`src/rtl/axi_regbridge_pkg.sv`:
```
// axi_regbridge shared constants: response codes, FSM encoding,
// and the read data returned when a request times out.
package axi_regbridge_pkg;

   localparam logic [1:0] RESP_OKAY   = 2'b00;
   localparam logic [1:0] RESP_SLVERR = 2'b10;

   localparam logic [1:0] ST_IDLE = 2'd0;
   localparam logic [1:0] ST_REQ  = 2'd1;
   localparam logic [1:0] ST_RESP = 2'd2;

   localparam logic [31:0] TIMEOUT_RDATA = 32'hDEADDEAD;

endpackage

```
`src/rtl/axi_regbridge.sv`:
```
// AXI4-Lite slave -> single-outstanding armreq/armack register bus.
// Ports: clk, rst (async high); AXI AW/W/B/AR/R; arm* register bus.
// Optional: define AXI_REGBRIDGE_TIMEOUT_EN to error out unacked requests.
module axi_regbridge
   import axi_regbridge_pkg::*;
#(
   parameter int TIMEOUT = 1024,
   parameter int TOW     = 16
) (
   input  logic        clk,
   input  logic        rst,
   input  logic [31:0] awaddr,
   input  logic        awvalid,
   output logic        awready,
   input  logic [31:0] wdata,
   input  logic [3:0]  wstrb,
   input  logic        wvalid,
   output logic        wready,
   output logic [1:0]  bresp,
   output logic        bvalid,
   input  logic        bready,
   input  logic [31:0] araddr,
   input  logic        arvalid,
   output logic        arready,
   output logic [31:0] rdata,
   output logic [1:0]  rresp,
   output logic        rvalid,
   input  logic        rready,
   output logic [31:0] armaddr,
   output logic [31:0] armwdata,
   output logic [3:0]  armwstrb,
   output logic        armwr,
   output logic        armreq,
   input  logic        armack,
   input  logic [31:0] armrdata,
   input  logic        armerr
);

   if (TIMEOUT >= (1 << TOW)) begin : g_tow_check
      $error("TOW too narrow for TIMEOUT");
   end

   logic [1:0]  state;
   logic        aw_held, w_held, lastrd;
   logic [31:0] aw_q, w_q;
   logic [3:0]  ws_q;
   logic [1:0]  resp_q;
   logic        idle, aw_hs, w_hs, wr_elig;
   logic        rd_go, wr_go, rsp_hs, tmo;

   assign idle    = (state == ST_IDLE);
   assign awready = idle & ~aw_held & ~rst;
   assign wready  = idle & ~w_held & ~rst;
   assign aw_hs   = awvalid & awready;
   assign w_hs    = wvalid & wready;

   // A handshake in this cycle counts toward eligibility so a write
   // reaches armreq one cycle after its last AXI handshake.
   assign wr_elig = idle & (aw_held | aw_hs) & (w_held | w_hs);
   // Read is offered when no write competes or when the write went last.
   assign arready = idle & ~rst & (~wr_elig | ~lastrd);
   assign rd_go   = arvalid & arready;
   assign wr_go   = wr_elig & ~rd_go;

   assign bvalid = (state == ST_RESP) & armwr;
   assign rvalid = (state == ST_RESP) & ~armwr;
   assign bresp  = resp_q;
   assign rresp  = resp_q;
   assign rsp_hs = (bvalid & bready) | (rvalid & rready);

`ifdef AXI_REGBRIDGE_TIMEOUT_EN
   logic [TOW-1:0] cnt;

   always_ff @(posedge clk or posedge rst) begin
      if (rst) begin
         cnt <= '0;
      end else if (wr_go | rd_go) begin
         cnt <= '0;
      end else if (state == ST_REQ) begin
         cnt <= cnt + 1'b1;
      end
   end

   assign tmo = (state == ST_REQ) & ~armack &
                (cnt == TOW'(TIMEOUT - 1));
`else
   assign tmo = 1'b0;
`endif

   always_ff @(posedge clk or posedge rst) begin
      if (rst) begin
         state    <= ST_IDLE;
         aw_held  <= 1'b0;
         w_held   <= 1'b0;
         lastrd   <= 1'b1;
         aw_q     <= '0;
         w_q      <= '0;
         ws_q     <= '0;
         resp_q   <= RESP_OKAY;
         rdata    <= '0;
         armaddr  <= '0;
         armwdata <= '0;
         armwstrb <= '0;
         armwr    <= 1'b0;
         armreq   <= 1'b0;
      end else begin
         if (aw_hs) begin
            aw_held <= 1'b1;
            aw_q    <= awaddr;
         end
         if (w_hs) begin
            w_held <= 1'b1;
            w_q    <= wdata;
            ws_q   <= wstrb;
         end
         case (state)
            ST_IDLE: begin
               if (wr_go) begin
                  state    <= ST_REQ;
                  armreq   <= 1'b1;
                  armwr    <= 1'b1;
                  armaddr  <= aw_held ? aw_q : awaddr;
                  armwdata <= w_held ? w_q : wdata;
                  armwstrb <= w_held ? ws_q : wstrb;
                  lastrd   <= 1'b0;
               end else if (rd_go) begin
                  state    <= ST_REQ;
                  armreq   <= 1'b1;
                  armwr    <= 1'b0;
                  armaddr  <= araddr;
                  armwstrb <= 4'h0;
                  lastrd   <= 1'b1;
               end
            end
            ST_REQ: begin
               if (armack) begin
                  armreq <= 1'b0;
                  state  <= ST_RESP;
                  resp_q <= armerr ? RESP_SLVERR : RESP_OKAY;
                  if (!armwr) rdata <= armrdata;
               end else if (tmo) begin
                  armreq <= 1'b0;
                  state  <= ST_RESP;
                  resp_q <= RESP_SLVERR;
                  rdata  <= TIMEOUT_RDATA;
               end
            end
            ST_RESP: begin
               if (rsp_hs) begin
                  state <= ST_IDLE;
                  if (armwr) begin
                     aw_held <= 1'b0;
                     w_held  <= 1'b0;
                  end
               end
            end
            default: state <= ST_IDLE;
         endcase
      end
   end

endmodule

```
`config.mk`:
```
export PLATFORM = ihp-sg13g2
export DESIGN_NAME = axi_regbridge
export DESIGN_NICKNAME = d
export VERILOG_FILES = /design/src/rtl/axi_regbridge_pkg.sv /design/src/rtl/axi_regbridge.sv
export SDC_FILE = /design/constraint.sdc
export NUM_CORES = 1
export LEC_CHECK = 0
export ABC_CLOCK_PERIOD_IN_PS = 4800
export BUFFER_PORTS_ARGS = -buffer_cell sg13g2_buf_2
export CAP_MARGIN = 5
export CORE_AREA = 20 20 235 153
export DETAILED_ROUTE_END_ITERATION = 8
export DIE_AREA = 0 0 255 173
export GPL_ROUTABILITY_DRIVEN = 0
export GPL_TIMING_DRIVEN = 0
export PLACE_DENSITY = 0.79
export SYNTH_ARGS = -nofsm -noshare
export SYNTH_HDL_FRONTEND = slang
export SYNTH_SLANG_ARGS = --single-unit
```
`constraint.sdc`:
```
create_clock -name clk -period 4.8 [get_ports clk]
set_clock_uncertainty 0.2 [all_clocks]
set_input_delay 0.48 -clock clk [delete_from_list [all_inputs] [get_ports clk]]
set_output_delay 0.48 -clock clk [all_outputs]
set_load 0.03 [all_outputs]
```
# Word level (Yosys, flattened, before mapping)
# Cells that the tools add are included.
[totals]
reg_bits = 177
in_bits = 141
out_inout_bits = 111
word_cells = 86
[op_classes]
eq_ne = 5
mux = 31
bitwise = 27
n_reduce_logical = 9
[ops]
columns = ["cell", "count"]
rows = [
  ["32-bit 2-to-1 mux", 6],
  ["1-bit bitwise AND", 16],
  ["1-bit 2-to-1 mux", 14],
  ["2-bit 2-to-1 mux", 6],
  ["4-bit 2-to-1 mux", 3],
  ["3-bit AND reduction", 3],
  ["1-bit NOT", 7],
  ["2-bit case mux with 3 select lines", 1],
  ["2-bit AND reduction", 3],
  ["2-bit inequality test (second input constant)", 2],
  ["1-bit bitwise OR", 4],
  ["2-bit nonzero test", 2],
  ["3-bit by 1-bit inequality test with 1-bit output (second input constant)", 1],
  ["2-bit by 1-bit == test with 1-bit output (second input constant)", 1],
  ["2-bit == test (second input constant)", 1],
  ["2-bit logical NOT", 1],
  ["1-bit case mux with 2 select lines", 1],
]

# Longest topological paths before layout
# Gate-level depths: netlist of run 1.
[depth]
word_depth = 15
depth_mapped = 7

# Worst setup path after synthesis of run 1
# No wires, ideal clock.
[synth_path]
path_kind = "input to output"
startpoint = "input rst"
endpoint = "output arready"
arrival_time_ns = 1.177
slack_ns = 2.943
stages = 6
path_buffers = 2
path_cell_list = "nand2b_2 a221oi_1 buf_4 buf_2 nand2b_1 and2_1"
[synth_via]
elab_chain_len = 9
[synth_rtl]
columns = ["element", "line", "source"]
rows = [
  ["start: declaration", "axi_regbridge.sv:11", "input logic rst,"],
  ["1-bit NOT *", "axi_regbridge.sv:52, axi_regbridge.sv:53, axi_regbridge.sv:61", ""],
  ["1-bit bitwise AND", "axi_regbridge.sv:52", "assign awready = idle & ~aw_held & ~rst;"],
  ["1-bit bitwise AND", "axi_regbridge.sv:54", "assign aw_hs = awvalid & awready;"],
  ["1-bit bitwise OR", "axi_regbridge.sv:59", "assign wr_elig = idle & (aw_held | aw_hs) & (w_held | w_hs);"],
  ["1-bit bitwise AND (2 in series)", "axi_regbridge.sv:59", ""],
  ["1-bit NOT", "axi_regbridge.sv:61", "assign arready = idle & ~rst & (~wr_elig | ~lastrd);"],
  ["1-bit bitwise OR", "axi_regbridge.sv:61", ""],
  ["1-bit bitwise AND *", "axi_regbridge.sv:61", ""],
  ["end: declaration", "axi_regbridge.sv:24", "output logic arready,"],
]
# Mark *: on every way between the ends. The rest lies on a longest branch, timed or not.

# Worst setup path after layout of run 1
[layout_path]
startpoint = "register w_held"
endpoint = "output arready"
[layout_via]
elab_chain_len = 9
[layout_rtl]
columns = ["element", "line", "source"]
rows = [
  ["start: declaration", "axi_regbridge.sv:44", "logic aw_held, w_held, lastrd;"],
  ["start signal: assignment", "axi_regbridge.sv:94", "w_held <= 1'b0;"],
  ["start signal: assignment", "axi_regbridge.sv:112", "w_held <= 1'b1;"],
  ["start signal: assignment", "axi_regbridge.sv:153", "w_held <= 1'b0;"],
  ["1-bit NOT", "axi_regbridge.sv:53", "assign wready = idle & ~w_held & ~rst;"],
  ["1-bit bitwise AND (2 in series)", "axi_regbridge.sv:53", ""],
  ["1-bit bitwise AND", "axi_regbridge.sv:55", "assign w_hs = wvalid & wready;"],
  ["1-bit bitwise OR *", "axi_regbridge.sv:59", ""],
  ["1-bit bitwise AND *", "axi_regbridge.sv:59", ""],
  ["1-bit NOT *", "axi_regbridge.sv:61", ""],
  ["1-bit bitwise OR *", "axi_regbridge.sv:61", ""],
  ["1-bit bitwise AND *", "axi_regbridge.sv:61", ""],
]
# Marked as above.

==> results of run 1 <==
==> cells in the mapped netlist (all sizes together) <==
master,number,area (sq um)
and2,12,108.9
a221oi,34,493.5
tielo,1,7.258
a22oi,1,10.85
nand3b,1,12.70
a21oi,7,63.50
nor3,5,52.62
inv,69,375.6
nand2,6,50.80
buf,46,502.6
and3,32,406.4
dfrbpq,176,8622
nor2,13,97.98
or2,1,9.072
nand2b,38,350.2
mux2,166,3012
o21ai,35,317.5
nand3,1,9.072
==> layout make-up <==
| type | instances | area [sq um] |
|---|---|---|
| plain buffers | 46 | 502.6 |
| clock buffers | 49 | 1504 |
| clock inverters | 16 | 87.09 |
| fillers | 1243 | 8700 |
| inverters | 69 | 375.6 |
| multi-input cells | 352 | 4995 |
| flip-flops and latches | 176 | 8622 |
| tie cells | 2 | 14.52 |
| repair buffers | 320 | 2774 |
==> cell families (layout without fill, tap and decap cells) <==
family / count (synthesis) / in the layout / share of synthesized area, %
flops: 176 / 176 / 59.45
mux: 166 / 166 / 20.77
buf+inv: 115 / 500 / 6.055
simple gates: 109 / 109 / 7.569
compound gates: 77 / 77 / 6.105
other cells: 1 / 2 / 0.05004
==> metrics by stage <==
| step | instance area [sq um] | setup TNS, ns | power, W | util [%] |
|---|---|---|---|---|
| 2_1_floorplan | 14510 | 0 | 0.004723 | - |
| 3_3_place_gp | 16770 | -43.66 | 0.005368 | 60.81 |
| 3_5_place_dp | 17280 | 0 | 0.005465 | 62.68 |
| 4_1_cts | 18880 | 0 | 0.006956 | 68.45 |
| 5_1_grt | 18880 | 0 | 0.007218 | 68.45 |
| 6_report | 18880 | 0 | 0.006925 | 68.45 |
==> routing by layer <==
layer   vias up  GRT usage, %  wire length (um)
Metal5        -             0                 0
Metal4        0        0.1464               439
Metal3       66         16.08             14980
Metal2     2840         23.79             18020
Metal1     3129             -                 -
==> state kept, by name (all words and copies together), names as in the netlist, 2 cells and up <==
register,cells
armwdata,32
aw_q,32
w_q,32
armaddr,32
state,2
armwstrb,4
rdata,32
ws_q,4
==> critical path, delay by kind of cell, from the launching register on <==
kind / cells / cell delay [ns]
flops: 1 / 0.18
buf+inv: 6 / 0.79
simple gates: 2 / 0.20
compound gates: 1 / 0.23
==> path summary, 6_finish.rpt <==
| check | startpoint | endpoint | slack, ns |
|---|---|---|---|
| max reg2reg | w_held | w_q[29] | 2.91 |
| min reg2reg | armreq | armreq | 0.09 |
| max | w_held | arready | 2.37 |
| max in group asynchronous | rst | rdata[11] | 3.29 |
| min in group asynchronous | rst | aw_q[19] | 0.37 |
| min | armack | state[0] | 0.07 |
==> report_power, final <==
group          total (W)  switching (W)  internal, W
Clock            0.00148       0.000485     0.000998
Sequential       0.00323       0.000232      0.00299
Combinational    0.00222        0.00115      0.00107
Total            0.00693        0.00187      0.00506
==> results.md, run 1 <==
- Yosys reg bits: 176
- CTS Sinks: 176
- Ys Warns: 1
- Power Density: 366.9 nW/um^2
- Violated checks: max-fanout violations
- Num CTS Buffers: 49
- Die H: 173 um
- Nets: 1157
- Run status: complete, but fails checks
- Cells on Worst Hold Path: 2
- Layout area overhead: 30.15%
- Routed Wire Length: 33.43 mm
- Rel. slew slack: 88.43%
- Std cell rows: 34
- CTS Hold Bufs: 0
- P_leak: 700.4 nW
- Initial drt markers: 202
- Worst EP arrival: 1.75 ns
- Worst r2r path cells: 9
- CP max stage cell: a221oi_1
- Die ar.: 44120 sq um
- # Post-CTS Setup Buffers: 0
- Worst skew pair latency: 0.37 ns
- H-tree levels: 5
- ANT nets after route: 0
- Antenna Cells: 0
- Setup violations, final: 0
- Hold_ws: 0.06590 ns
- Tap Count: 0
- Shortest period the worst path allows: 2.429 ns
- I/O Buffers: 249
- Final Non-Filler Cells: 1030
- Initial antenna violation count: 0
- Routed vias/inst: 5.859
- Crit path kind: flop to primary output
- Drt wl/cell: 32.46 um
- Post-Syn Instances: 644
- Mapped Avg Cell Area: 22.52 sq um
- Max-fanout violation count: 1
- Maximum clock rate: 411.8 MHz
- Initial core utilization: 52.59%
- Die W: 255 um
- First-pass GRT wire length: 49.53 mm
- Final Max Tran Viols: 0
- Vias in the first global route: 6636
- TritonCTS clock tree: done
- Mapped cell area: 14500 sq um
- Period utilization: 50.60%
- Critical path data required time: 4.12 ns
- CP endpoint kind: primary output
- Total gr overflow: 0
- I/O Pins: 252
- Largest net degree at the start of global routing: 17
- Clk buf depth: 3
- Core Area: 27580 sq um
- Most common cell after layout, fill and taps aside: buf_2
- Post-Place Cells: 965
- Hold violation count in the final report: 0
- CTS resizes: 0
- Worst Slack Setup Final: 2.371 ns
- Library cells used by synthesis: 25
- Critical path startpoint category: flop
- Peak VDD IR: 2.743 mV
- CP Cell Sequence: inv_1 > buf_1 > a221oi_1 > buf_4 > buf_2 > buf_1 > nand2b_1 > and2_1 > buf_2
- Post-place setup slack: 2.492 ns
- Hold Path Class: input port to flop
- Crit Path Max Fanout: 8
- Residual DRC: 0
- Leading cell types in the layout, fill and taps excluded: buf_2 (268), dfrbpq_1 (176), mux2_1 (166), buf_1 (87), inv_1 (85)
- Seq/Total Area, Yosys: 59.45%
- Via count: 6035
- Half-perimeter wire length after placement: 26.74 mm
- CTS root buf: buf_8
- RSZ-0062 raised after global routing: false
- Share of cells above drive strength 1: 32.33%
- DRT Pass-1 Iters: 4
- Critical Path Max Stage Delay: 0.23 ns
- Max Cap Viol: 0
- Worst-Margin Slew: 0.2901 ns
- GRT Util Overall: 9.806%
- Clk pin slew, worst setup/hold paths: 0.03 ns
Note: power is estimated with default switching activity, not from simulation.
==> run 2, diff against run 1 <==
--- a/config.mk
+++ b/config.mk
@@ -5,7 +5,7 @@
 export SDC_FILE = /design/constraint.sdc
 export NUM_CORES = 1
 export LEC_CHECK = 0
-export ABC_CLOCK_PERIOD_IN_PS = 4800
+export ABC_CLOCK_PERIOD_IN_PS = 2250
 export BUFFER_PORTS_ARGS = -buffer_cell sg13g2_buf_2
 export CAP_MARGIN = 5
 export CORE_AREA = 20 20 235 153
==> constraint.sdc (replaced) <==
create_clock -name clk -period 2.25 [get_ports clk]
set_clock_uncertainty 0.2 [all_clocks]
set_input_delay 0.225 -clock clk [delete_from_list [all_inputs] [get_ports clk]]
set_output_delay 0.225 -clock clk [all_outputs]
set_load 0.03 [all_outputs]
==> run 2 against run 1 <==
  * The flow still finishes with violations (max-fanout violations)
  * Largest power group unchanged
  * Count of clock-buffer cells in the layout did not move
  * Highest routed layer unchanged
  * Combinational power grew to 2.6 times the previous value
  * First-iteration DRC count increased by 110%
  * Critical endpoint is now armaddr[5]
  * Sequential share of layout area fell by 5.9 points
  * Setup slack got worse by 2.3 ns
  * Die area unchanged
  * Utilization up 10 points
==> results.md, run 2 (synthesis gave the netlist of run 1 again) <==
- Final Non-Filler Cells: 1203 (was 1030)
- Initial antenna violation count: 0 (unchanged)
- Routed vias/inst: 6.022 (was 5.859)
- Tap Count: 0 (unchanged)
- Drt wl/cell: 34.28 um (was 32.46 um)
- P_leak: 613.7 nW (was 700.4 nW)
- Core Util, Final: 78.64% (was 68.45%)
- Clk buf depth: 3 (unchanged)
- Worst EP arrival: 2.20 ns (was 1.75 ns)
- Worst skew pair latency: 0.36 ns (was 0.37 ns)
- Layout area overhead: 49.53% (was 30.15%)
- Max Cap Viol: 0 (unchanged)
- Power Density: 730.2 nW/um^2 (was 366.9 nW/um^2)
- Setup TNS: 0 ns (unchanged)
- Critical path data required time: 2.30 ns (was 4.12 ns)
- Routed Wire Length: 41.24 mm (was 33.43 mm)
- Critical path startpoint category: input port (was flop)
- Finished Cell Area: 21690 sq um (was 18880 sq um)
- First-pass GRT wire length: 61.24 mm (was 49.53 mm)
- Final Max Tran Viols: 0 (unchanged)
- Std cell rows: 34 (unchanged)
- Hold violation count in the final report: 0 (unchanged)
- Period utilization: 95.77%
- CTS Sinks: 176 (unchanged)
- Most common cell after layout, fill and taps aside: buf_2 (unchanged)
- Half-perimeter wire length after placement: 26.38 mm (was 26.74 mm)
- RSZ-0062 raised after global routing: false (unchanged)
- DRT Pass-1 Iters: 4 (unchanged)
- Num CTS Buffers: 49 (unchanged)
- Via count: 7245 (was 6035)
- Hold_sp: wvalid (was armack)
- H-tree levels: 5 (unchanged)
- Worst Path Buf+Inv: 8 (was 6)
- Crit path kind: input port to flop (was flop to primary output)
- Power Total: 0.01584 W (was 0.006925 W)
- Setup violations, final: 0 (unchanged)
- Residual DRC: 0 (unchanged)
- Die W: 255 um (unchanged)
- Crit Path Max Fanout: 8 (unchanged)
- Crit path max-delay family: buffers and inverters (unchanged)
- Rel. slew slack: 87.95% (was 88.43%)
- CTS root buf: buf_8 (unchanged)
- Nets: 1330 (was 1157)
- Shortest period the worst path allows: 2.155 ns
- I/O Pins: 252 (unchanged)
- Worst-Margin Slew: 0.3022 ns (was 0.2901 ns)
- Run status: complete, but fails checks (unchanged)
- CP dominant cell by count: buf_2
- Critical Path Max Stage Delay: 0.45 ns (was 0.23 ns)
- Post-Place Cells: 965 (unchanged)
- Maximum clock rate: 464.1 MHz
- Hold Path Class: input port to flop (unchanged)
- Antenna Cells: 0 (unchanged)
- Share of cells above drive strength 1: 28.26% (was 32.33%)
- CP Cell Sequence: dlygate4sd3_1 > buf_2 > inv_1 > a221oi_1 > nor2_1 > buf_2 > buf_2 > buf_2 > buf_2 > a221oi_1 > dlygate4sd3_1 (was inv_1 > buf_1 > a221oi_1 > buf_4 > buf_2 > buf_1 > nand2b_1 > and2_1 > buf_2)
- Leading cell types in the layout, fill and taps excluded: buf_2 (274), dfrbpq_1 (176), dlygate4sd3_1 (170), mux2_1 (166) (was buf_2 (268), dfrbpq_1 (176), mux2_1 (166), buf_1 (87), inv_1 (85))
- Core Area: 27580 sq um (unchanged)
- I/O Buffers: 249 (unchanged)
- Critical path launch point: awvalid (was w_held)
- GRT Max-Usage Layer: Metal2 (unchanged)
- CP endpoint kind: flop (was primary output)
- Fillers: 926 (was 1243)
- GR Util Metal3: 17.89% (was 16.08%)
- Metal2 Usage GRT: 31.22% (was 23.79%)
- Initial drt markers: 418 (was 202)
- Placed cell area: 17290 sq um (was 17280 sq um)
- Vias in the first global route: 7791 (was 6636)
- GRT Util Overall: 12.13% (was 9.806%)
- Clk pin slew, worst setup/hold paths: 0.03 ns (about the same)
- GR Util Metal4: 0.9466% (was 0.1464%)
- TritonCTS clock tree: done (unchanged)
- Worst r2r src: w_held (unchanged)
- Largest net degree at the start of global routing: 17 (unchanged)
- Die H: 173 um (unchanged)
- Total gr overflow: 0 (unchanged)
- ANT nets after route: 0 (unchanged)
- Die ar.: 44120 sq um (unchanged)
- CP max stage cell: dlygate4sd3_1 (was a221oi_1)
- Peak VDD IR: 19.97 mV (was 2.743 mV)
- Max-fanout violation count: 1 (unchanged)
- Violated checks: max-fanout violations (unchanged)
- Initial core utilization: 52.59% (unchanged)
-- run 2: changes by cell type in the layout (fill, tap and decap cells not counted), sizes merged --
cell,delta
dlygate4sd3,+170
buf,+3
-- run 2: per-stage QoR --
step / setup WS (ns) / hold WS, ns
2_1_floorplan: 0.09594 / 0.09691
3_3_place_gp: -0.5820 / 0.07727
3_5_place_dp: 0.3279 / 0.08133
4_1_cts: 0.02202 / 0.01346
5_1_grt: 0.005164 / 0.01408
6_report: 0.09522 / 0.04123
-- run 2: where the power goes --
group	total, W	switching [W]	internal, W
combinational	0.00567	0.00275	0.00292
clock	0.00321	0.00108	0.00213
sequential	0.00695	0.000567	0.00639
total	0.0158	0.00440	0.0114
-- run 2: worst min-delay path, stage by stage --
cell	delay (ns)
buf_2	0.07
nand2_1	0.05
buf_4	0.10
mux2_1	0.10
-- run 2: final cells by class --
class / instances / area [sq um] / share of cell area, %
buffer: 46 / 502.6 / 2.318
clock buffer: 49 / 1504 / 6.936
clock inverter: 16 / 87.09 / 0.4016
inverter: 69 / 377.4 / 1.740
multi-input combinational: 352 / 4995 / 23.03
sequential: 176 / 8622 / 39.76
tie: 2 / 14.52 / 0.06693
timing repair buffer: 493 / 5583 / 25.74
-- run 2: final timing paths --
path / endpoint / slack (ns) / cells past startpoint
setup reg to reg: armaddr[5] / 0.13 / 10
hold reg to reg: armreq / 0.10 / 2
max in group asynchronous: w_q[23] / 0.94 / 7
setup / recovery: armaddr[5] / 0.1 / 11
min in group asynchronous: aw_q[27] / 0.29 / 4
hold / removal: w_q[15] / 0.04 / 4
-- run 2: timing repair --
action / CTS / global route
endpoints found under the setup margin: 0 / 19
setup buffers: 0 / 3
endpoints found under the hold margin: 173 / 0
resized for setup: 0 / 6
hold buffers: 170 / 0
-- run 2: per-layer routing --
layer / routed length, um / up-vias
Metal1: - / 3481
Metal2: 21980 / 3479
Metal3: 16990 / 285
Metal4: 2273 / 0
Metal5: 0 / -
==> run 3, diff against run 2 <==
--- a/config.mk
+++ b/config.mk
@@ -8,12 +8,13 @@
 export ABC_CLOCK_PERIOD_IN_PS = 2250
 export BUFFER_PORTS_ARGS = -buffer_cell sg13g2_buf_2
 export CAP_MARGIN = 5
-export CORE_AREA = 20 20 235 153
+export CORE_AREA = 24 24 237 155
+export CTS_BUF_LIST = sg13g2_buf_8
 export DETAILED_ROUTE_END_ITERATION = 8
-export DIE_AREA = 0 0 255 173
+export DIE_AREA = 0 0 261 179
 export GPL_ROUTABILITY_DRIVEN = 0
 export GPL_TIMING_DRIVEN = 0
-export PLACE_DENSITY = 0.79
+export PLACE_DENSITY = 0.8
 export SYNTH_ARGS = -nofsm -noshare
 export SYNTH_HDL_FRONTEND = slang
 export SYNTH_SLANG_ARGS = --single-unit
==> run 3 against run 2 <==
  * The run still ends with max-fanout violations unresolved
  * Count of clock-buffer cells in the layout did not move
  * Setup slack improved by 0.073 ns
  * Non-clock buffer count fell by 35
  * Largest cell class unchanged
  * Flip-flop and latch count did not move
  * Critical path type is now input port to primary output
  * Combinational power fell by 11%
  * Wire length fell by 4.9%
  * Total power fell by 8.3%
  * Register-to-register slack improved by 0.23 ns
  * Largest power group unchanged
==> results.md, run 3 (synthesis gave the netlist of run 1 again) <==
- Max Cap Viol: 0 (unchanged)
- Std cell rows: 34 (unchanged)
- Half-perimeter wire length after placement: 27.21 mm (was 26.38 mm)
- Hold Path Class: flop to flop (was input port to flop)
- Rel. slew slack: 88.24% (was 87.95%)
- Die W: 261 um (was 255 um)
- Post-place setup slack: 0.3104 ns (was 0.3279 ns)
- CP endpoint kind: primary output (was flop)
- Most common cell after layout, fill and taps aside: buf_2 (unchanged)
- Antenna Cells: 0 (unchanged)
- Hold violation count in the final report: 0 (unchanged)
- Routed Wire Length: 39.20 mm (was 41.24 mm)
- I/O Pins: 252 (unchanged)
- Critical path data required time: 1.82 ns (was 2.30 ns)
- RSZ-0062 raised after global routing: false (unchanged)
- Maximum clock rate: 480.5 MHz (was 464.1 MHz)
- CTS root buf: buf_8 (unchanged)
- Clk pin slew, worst setup/hold paths: 0.03 ns (about the same)
- Initial antenna violation count: 0 (unchanged)
- Multi-input gate area: 4995 sq um (unchanged)
- ANT nets after route: 0 (unchanged)
- Vias in the first global route: 7365 (was 7791)
- Drt wl/cell: 33.56 um (was 34.28 um)
- Hold_ws: 0.08659 ns (was 0.04123 ns)
- Worst Slack Setup Final: 0.1687 ns (was 0.09522 ns)
- GRT Util Overall: 10.89% (was 12.13%)
- Cells on Worst Hold Path: 2 (was 4)
- Die ar.: 46720 sq um (was 44120 sq um)
- Initial core utilization: 53.07% (was 52.59%)
- Period utilization: 92.50% (was 95.77%)
- TritonCTS clock tree: done (unchanged)
- Violated checks: max-fanout violations (unchanged)
- Largest net degree at the start of global routing: 17 (unchanged)
- Worst-Margin Slew: 0.2948 ns (was 0.3022 ns)
- Worst r2r path cells: 8 (was 10)
- Layout area overhead: 43.38% (was 49.53%)
- Power Density: 698.6 nW/um^2 (was 730.2 nW/um^2)
- H-tree levels: 5 (unchanged)
- Total gr overflow: 0 (unchanged)
- Clk buf depth: 3 (unchanged)
- Core Area: 27330 sq um (was 27580 sq um)
- Worst EP arrival: 1.66 ns (was 2.20 ns)
- Power Total: 0.01453 W (was 0.01584 W)
- Core Util, Final: 76.09% (was 78.64%)
- Fillers: 980 (was 926)
- Initial drt markers: 470 (was 418)
- Routed vias/inst: 6.001 (was 6.022)
- Setup violations, final: 0 (unchanged)
- Max-fanout violation count: 1 (unchanged)
- I/O Buffers: 249 (unchanged)
- First-pass GRT wire length: 57.63 mm (was 61.24 mm)
- Critical path startpoint category: input port (unchanged)
- Nets: 1295 (was 1330)
- Crit Path Max Fanout: 8 (unchanged)
- Run status: complete, but fails checks (unchanged)
- Via count: 7009 (was 7245)
- Tap Count: 0 (unchanged)
- Residual DRC: 0 (unchanged)
- CTS Sinks: 176 (unchanged)
- Leading cell types in the layout, fill and taps excluded: buf_2 (269), dfrbpq_1 (176), mux2_1 (166), dlygate4sd3_1 (139), buf_1 (85) (was buf_2 (274), dfrbpq_1 (176), dlygate4sd3_1 (170), mux2_1 (166))
- Reg area: 8622 sq um (unchanged)
- Final Max Tran Viols: 0 (unchanged)
- Peak VDD IR: 9.333 mV (was 19.97 mV)
- Num CTS Buffers: 49 (unchanged)
- Die H: 179 um (was 173 um)
- P_leak: 631.4 nW (was 613.7 nW)
- Shortest period the worst path allows: 2.081 ns (was 2.155 ns)
- Worst skew pair latency: 0.30 ns (was 0.36 ns)
- Crit path kind: input port to primary output (was input port to flop)
- Share of cells above drive strength 1: 28.68% (was 28.26%)
- DRT Pass-1 Iters: 7 (was 4)
-- run 3: what timing repair did --
| item | CTS | global route |
|---|---|---|
| endpoints found under the setup margin | 0 | 1 |
| hold endpoints to repair | 140 | 0 |
| hold buffers | 139 | 0 |
| resized for setup | 0 | 1 |
| setup buffers | 0 | 0 |
-- run 3: routing by layer --
layer	vias up	track usage, %	routed length, um
Metal4	2	0.1716	1380
Metal3	226	15.80	15710
Metal2	3366	29.32	22100
Metal1	3415	-	-
Metal5	-	0	6
-- run 3: through the flow --
step	cell area (sq um)	instances	setup TNS (ns)
6_report	20790	1168	0
5_1_grt	20790	1168	0
4_1_cts	20790	1168	0
3_5_place_dp	17280	964	0
3_3_place_gp	16770	894	-95.03
2_1_floorplan	14510	645	0
-- run 3: critical path, stage by stage --
cell           delay [ns]
dlygate4sd3_1        0.36
buf_2                0.11
nand2b_1             0.07
a221oi_1             0.17
buf_4                0.17
buf_2                0.10
buf_2                0.13
nand2b_1             0.10
and2_1               0.10
buf_2                0.11
-- run 3: power by group --
part / internal [W] / switching [W] / total (W)
logic: 0.00242 / 0.00261 / 0.00503
registers: 0.00639 / 0.000538 / 0.00692
clock network: 0.00162 / 0.000953 / 0.00257
total: 0.0104 / 0.00410 / 0.0145
-- run 3: final timing paths --
check	slack, ns	to	startpoint
hold / removal	0.09	armreq	armreq
setup / recovery	0.17	arready	awvalid
min in group asynchronous	0.10	ws_q[3]	rst
max in group asynchronous	0.98	rdata[14]	rst
hold reg to reg	0.09	armreq	armreq
setup reg to reg	0.36	armaddr[21]	state[0]
-- run 3: final cells by class --
cell class / count / share of cell area, %
plain buffers: 46 / 2.417
clock buffers: 49 / 5.558
clock inverters: 16 / 0.4188
inverters: 69 / 1.815
multi-input cells: 352 / 24.02
flip-flops and latches: 176 / 41.47
tie cells: 2 / 0.06981
repair buffers: 458 / 24.23
